==> src/rtl/alu_issue.sv <==
// Issue/write-back controller for a 32-bit ALU: decodes R-type words, reads operands from a
// 32x32 register file, presents one ALU operation, and writes the result back.
module alu_issue (
  input  logic        clk,
  input  logic        rst_n,
  input  logic        instr_valid,
  output logic        instr_ready,
  input  logic [31:0] instr,
  output logic [3:0]  alu_op,
  output logic [31:0] alu_rd1,
  output logic [31:0] alu_rd2,
  output logic [4:0]  alu_shift_amt,
  output logic        alu_valid,
  input  logic [31:0] alu_result,
  input  logic        dbg_we,
  input  logic [4:0]  dbg_addr,
  input  logic [31:0] dbg_wdata,
  output logic [31:0] dbg_rdata,
  output logic        done,
  output logic        illegal
);

  typedef enum logic [1:0] {StIdle, StDecode, StExec} state_e;

  localparam logic [3:0] OpAdd = 4'd0;
  localparam logic [3:0] OpSub = 4'd1;
  localparam logic [3:0] OpAnd = 4'd2;
  localparam logic [3:0] OpOr  = 4'd3;
  localparam logic [3:0] OpSll = 4'd4;
  localparam logic [3:0] OpSrl = 4'd5;
  localparam logic [3:0] OpSra = 4'd6;
  localparam logic [3:0] OpSgt = 4'd7;
  localparam logic [3:0] OpSlt = 4'd8;

  state_e      state_q, state_d;
  logic        ready_q, ready_d;
  logic        done_q, done_d;
  logic        illegal_q, illegal_d;
  logic [31:0] instr_q;
  logic [3:0]  op_q, op_d;
  logic [31:0] rd1_q, rd1_d;
  logic [31:0] rd2_q, rd2_d;
  logic [4:0]  shamt_q, shamt_d;
  logic [31:0] rf_q [32];

  logic        handshake;
  logic        wb_en;
  logic [5:0]  f_opcode;
  logic [4:0]  f_rs, f_rt, f_rd, f_shamt;
  logic [5:0]  f_funct;
  logic        dec_legal;
  logic        dec_shift;
  logic [3:0]  dec_op;

  assign handshake = instr_valid && ready_q;

  assign f_opcode = instr_q[31:26];
  assign f_rs     = instr_q[25:21];
  assign f_rt     = instr_q[20:16];
  assign f_rd     = instr_q[15:11];
  assign f_shamt  = instr_q[10:6];
  assign f_funct  = instr_q[5:0];

  always_comb begin
    dec_legal = 1'b0;
    dec_shift = 1'b0;
    dec_op    = OpAdd;
    if (f_opcode == 6'd0) begin
      case (f_funct)
        6'h20: begin dec_legal = 1'b1; dec_op = OpAdd; end
        6'h22: begin dec_legal = 1'b1; dec_op = OpSub; end
        6'h24: begin dec_legal = 1'b1; dec_op = OpAnd; end
        6'h25: begin dec_legal = 1'b1; dec_op = OpOr;  end
        6'h00: begin dec_legal = 1'b1; dec_op = OpSll; dec_shift = 1'b1; end
        6'h02: begin dec_legal = 1'b1; dec_op = OpSrl; dec_shift = 1'b1; end
        6'h03: begin dec_legal = 1'b1; dec_op = OpSra; dec_shift = 1'b1; end
        6'h2C: begin dec_legal = 1'b1; dec_op = OpSgt; end
        6'h2A: begin dec_legal = 1'b1; dec_op = OpSlt; end
        default: dec_legal = 1'b0;
      endcase
    end
  end

  always_comb begin
    state_d   = state_q;
    done_d    = 1'b0;
    illegal_d = 1'b0;
    op_d      = op_q;
    rd1_d     = rd1_q;
    rd2_d     = rd2_q;
    shamt_d   = shamt_q;
    wb_en     = 1'b0;
    case (state_q)
      StIdle: begin
        if (handshake) state_d = StDecode;
      end
      StDecode: begin
        if (dec_legal) begin
          state_d = StExec;
          op_d    = dec_op;
          if (dec_shift) begin
            rd1_d   = rf_q[f_rt];
            rd2_d   = 32'd0;
            shamt_d = f_shamt;
          end else begin
            rd1_d   = rf_q[f_rs];
            rd2_d   = rf_q[f_rt];
            shamt_d = 5'd0;
          end
        end else begin
          state_d   = StIdle;
          illegal_d = 1'b1;
        end
      end
      StExec: begin
        state_d = StIdle;
        done_d  = 1'b1;
        wb_en   = (f_rd != 5'd0);
      end
      default: state_d = StIdle;
    endcase
    // Ready stays low for the first cycle after reset release because ready_q resets to 0.
    ready_d = (state_d == StIdle);
  end

  always_ff @(posedge clk or negedge rst_n) begin
    if (!rst_n) begin
      state_q   <= StIdle;
      ready_q   <= 1'b0;
      done_q    <= 1'b0;
      illegal_q <= 1'b0;
      instr_q   <= 32'd0;
      op_q      <= 4'd0;
      rd1_q     <= 32'd0;
      rd2_q     <= 32'd0;
      shamt_q   <= 5'd0;
    end else begin
      state_q   <= state_d;
      ready_q   <= ready_d;
      done_q    <= done_d;
      illegal_q <= illegal_d;
      op_q      <= op_d;
      rd1_q     <= rd1_d;
      rd2_q     <= rd2_d;
      shamt_q   <= shamt_d;
      if (handshake) instr_q <= instr;
    end
  end

  // R0 is never written; write-back takes priority over a debug write to the same register.
  always_ff @(posedge clk or negedge rst_n) begin
    if (!rst_n) begin
      for (int i = 0; i < 32; i++) rf_q[i] <= 32'd0;
    end else begin
      for (int i = 1; i < 32; i++) begin
        if (wb_en && (f_rd == 5'(i))) begin
          rf_q[i] <= alu_result;
        end else if (dbg_we && (dbg_addr == 5'(i))) begin
          rf_q[i] <= dbg_wdata;
        end
      end
    end
  end

  assign instr_ready   = ready_q;
  assign done          = done_q;
  assign illegal       = illegal_q;
  assign alu_op        = op_q;
  assign alu_rd1       = rd1_q;
  assign alu_rd2       = rd2_q;
  assign alu_shift_amt = shamt_q;
  assign alu_valid     = (state_q == StExec);
  assign dbg_rdata     = rf_q[dbg_addr];

endmodule

==> config.mk <==
export PLATFORM = asap7
export DESIGN_NAME = alu_issue
export DESIGN_NICKNAME = d
export VERILOG_FILES = /design/src/rtl/alu_issue.sv
export SDC_FILE = /design/constraint.sdc
export NUM_CORES = 2
export LEC_CHECK = 0
export ABC_AREA = 1
export CORE_ASPECT_RATIO = 0.9
export CORE_MARGIN = 0.75
export CORE_UTILIZATION = 35
export CORNER = BC
export CTS_BUF_LIST = BUFx16f_ASAP7_75t_R
export CTS_CLUSTER_SIZE = 10
export DETAILED_ROUTE_END_ITERATION = 6
export DONT_BUFFER_PORTS = 1
export GPL_TIMING_DRIVEN = 0
export PLACE_DENSITY = 0.51
export SLEW_MARGIN = 25
export SYNTH_ARGS = -nofsm -noshare
export SYNTH_HDL_FRONTEND = slang
export SYNTH_SLANG_ARGS = --single-unit
==> constraint.sdc <==
# times in ps, capacitances in fF
create_clock -name clk -period 580 [get_ports clk]
set_clock_uncertainty 5 [all_clocks]
set_input_delay 145 -clock clk [delete_from_list [all_inputs] [get_ports clk]]
set_output_delay 145 -clock clk [all_outputs]
set_load 3 [all_outputs]
==> results.txt <==
----------------------------------------------------
[Floorplan]
  Initial Utilization ... 35.1%
  Height of the chip ... 60.8 um
  Standard-cell row count ... 219
  Area of the core ... 3900 um2
  I/O pin total ... 214
  Horizontal die dimension ... 67.4 um
  Overall die area ... 4100 um2

[Layout]
  Ratio of cells with drive above 1 in the final layout ... 20.2%
  Filler Cell Count ... 19.7k
  Total Nets Final ... 12.4k
  Number of standard cells in the final layout excluding fillers ... 13.0k
  Area growth from synthesis to final layout ... 8.77%
  Number of antenna diodes ... 0
  Final cell area excluding filler cells ... 1490 um2
  Final design utilization ... 38.2%

[Synthesis]
  Average cell area after synthesis ... 0.124 um2
  Distinct cells, synth ... 38
  Seq/Total Area, Yosys ... 30.5%
  Cells after synthesis ... 11.0k
  Yosys reg bits ... 1102
  Yosys warning count ... 1
  Post-synthesis instance area ... 1370 um2

[Routing]
  Iteration-0 DRC count of the detailed router ... 4818
  DRC violations left ... 0
  Number of detailed-routing iterations run before antenna repair ... 7
  Final Routed Wirelength ... 94.8 mm
  Remaining number of nets flagged by the antenna check after routing ... 0
  Post-DR vias/cell ... 11.4
  Average wire per standard cell ... 7.31 um
  Vias ... 148k

[Timing]
  Actual transition at the worst max-transition pin ... 283 ps
  Finish-stage setup viols ... 19
  Fin. Hold Viols ... 0
  Final setup slack of the worst path ... -16.0 ps
  Final number of max-transition violations ... 0
  Post-route minimum period ... 596 ps
  Max_slew headroom ... 11.5%
  Setup TNS ... -132 ps
  Final worst path period share ... 103%
  Achievable Freq ... 1680 MHz

[CTS]
  CTS Hold Bufs ... 0
  Clock-pin slew reported for the worst setup and hold paths after clock tree synthesis ... 9 ps
  Maximum buffer depth of the clock tree ... 4
  Root cell of the clock tree ... BUFx16f
  Clock insertion delay at the later pin of the skew report ... 105 ps
  Number of sinks handled by clock tree synthesis ... 1102
  CTS Buf Count ... 124
  H-tree lvl count ... 3
  CTS tree ... built

[GRT]
  Wire length of the first global-routing pass ... 114 mm
  Via count of the first global-routing pass ... 108k
  Maximum number of pins on one net before global-route repair ... 145
  Congestion Overflow GR ... 0
  Total GRT Usage ... 26.3%

[Place]
  Detailed Place HPWL ... 73.1 mm
  Placed Cells ... 12.8k
  Area post-placement ... 1440 um2
  Number of buffers inserted by port buffering ... 0
  Post-placement setup slack ... -55.1 ps
  Placer congestion estimate ... 0.816

[Setup path]
  Worst Path Max Fanout ... 10
  Element type at the critical path start ... primary input
  Critical Setup Path Class ... in -> out
  Required time at the worst-slack endpoint ... 430 ps
  Endpoint class of the critical path ... output port
  Critical Path AT ... 446 ps

[Hold path]
  Tightest Hold Check Type ... in -> async

[Power]
  Power density normalized to cell area ... 9240 nW/um2
  Static power due to leakage ... 742 nW
  Maximum vdd ir drop ... 4.75 mV

[Flow run]
  Maximum capacitance violations ... 0

[Status]
  Violated checks ... setup timing
  Status ... finished, violations left

----------------------------------------------------
final cells by class:
type,count,area [um2],area share [%]
timing repair buffer,37,9.00,0.605
multi-input combinational,7590,809,54.4
sequential,1102,418,28.1
clock buffer,126,40.4,2.72
tie,1102,48.2,3.24
buffer,1195,93.0,6.25
clock inverter,3,0.846,0.0568
tap,659,19.2,1.29
inverter,1144,50.5,3.40
metrics by stage:
| stage | power (W) | hold slack [ps] |
|---|---|---|
| floorplan | 0.00815 | 32.9 |
| global placement | 0.00995 | 34.0 |
| detailed placement | 0.00997 | 34.1 |
| CTS | 0.0132 | 3.62 |
| global route | 0.0137 | 14.8 |
| finish | 0.0137 | 21.9 |
synth_stat cells (all sizes together):
cell,n,area share [%]
AOI211,146,1.9
AND3,627,4.0
AO32,36,0.31
AO22,485,4.7
OA21,379,2.8
OR4,4,0.030
OR3,2,0.013
AOI21,458,3.9
DFFASRHQN,1102,31
OAI21,1143,9.7
NOR3,1,0.012
AOI221,2,0.030
NOR2,1124,7.2
NAND2,559,3.6
AO221,580,6.2
AOI22,56,0.60
OA22,20,0.21
OAI22,283,3.0
AND4,29,0.22
TIEHI,1,0.0032
NAND3,10,0.12
INV,1144,3.7
OR2,38,0.24
AND2,621,4.0
OA211,2,0.017
AO21,985,6.3
BUF,1196,6.7
critical path, cell delays in order:
cell and delay, ps:
BUFx3 18, AND2x2 34, BUFx2 42, BUFx2 52
AO22x1 28, OA21x2 22, NOR2x1 21, AOI22x1 37
per-layer routing:
metal  wire [um]  track usage [%]  share of wire [%]  up-vias
M1             -                -                  -    39700
M5         10700             17.6                 11      609
M6           660            0.448               0.70       29
M7            97            0.144               0.10        -
M3         37300             44.5                 39    21700
M4         21300             23.9                 22     5092
M2         24700             46.3                 26    80700
worst paths after layout:
check	to	slack, ps	from	cells after the start
worst max-delay path	dbg_rdata[3]	-16	dbg_addr[1]	8
worst min-delay path	rf_q[571]	22	rst_n	0
worst max register to register	alu_rd1[10]	157	instr_q[22]	11
worst min register to register	rf_q[234]	35	rf_q[234]	1
max in group asynchronous	rf_q[452]	104	rst_n	6
min in group clk	rf_q[234]	35	rf_q[234]	1
placed cells by master, fill, tap and decap left out, drive strengths merged:
cell type / instances
NAND2: 559
DFFASRHQN: 1102
AO21: 985
NAND3: 10
AND2: 621
NOR3: 1
OA21: 379
NOR2: 1124
OR2: 38
TIEHI: 1102
AOI221: 2
AO221: 580
OAI22: 283
AOI22: 56
OR3: 2
OAI21: 1143
BUF: 1358
AND3: 627
AOI21: 458
AO22: 485
AO32: 36
INV: 1145
OR4: 4
AOI211: 146
OA22: 20
CKINVDC: 2
OA211: 2
AND4: 29
flip-flops by register name (all words and copies together) (netlist names):
signal,flops
state_q,2
alu_shift_amt,5
done,1
alu_op,4
alu_rd2,32
alu_rd1,32
rf_q,992
instr_q,32
instr_ready,1
illegal,1
where the power goes:
group | leakage [nW] | switching [W] | internal (W) | total, W
Sequential | 123 | 0.000556 | 0.00314 | 0.00370
Combinational | 577 | 0.00458 | 0.00211 | 0.00669
Clock | 41.5 | 0.00137 | 0.00199 | 0.00336
logic make-up after synthesis:
logic type,synth area share [%]
flip-flops,30.5
AO/OA/AOI/OAI,39.7
other,0.00320
AND/OR/NAND/NOR,19.4
buffers and inverters,10.4
timing repair:
action,4_1_cts,5_1_grt
gates resized for setup,60,18
gates cloned,0,2
setup endpoints to repair,26,15
setup buffers,6,9
pin swaps,4,5
(Power assumes the default switching activity.)
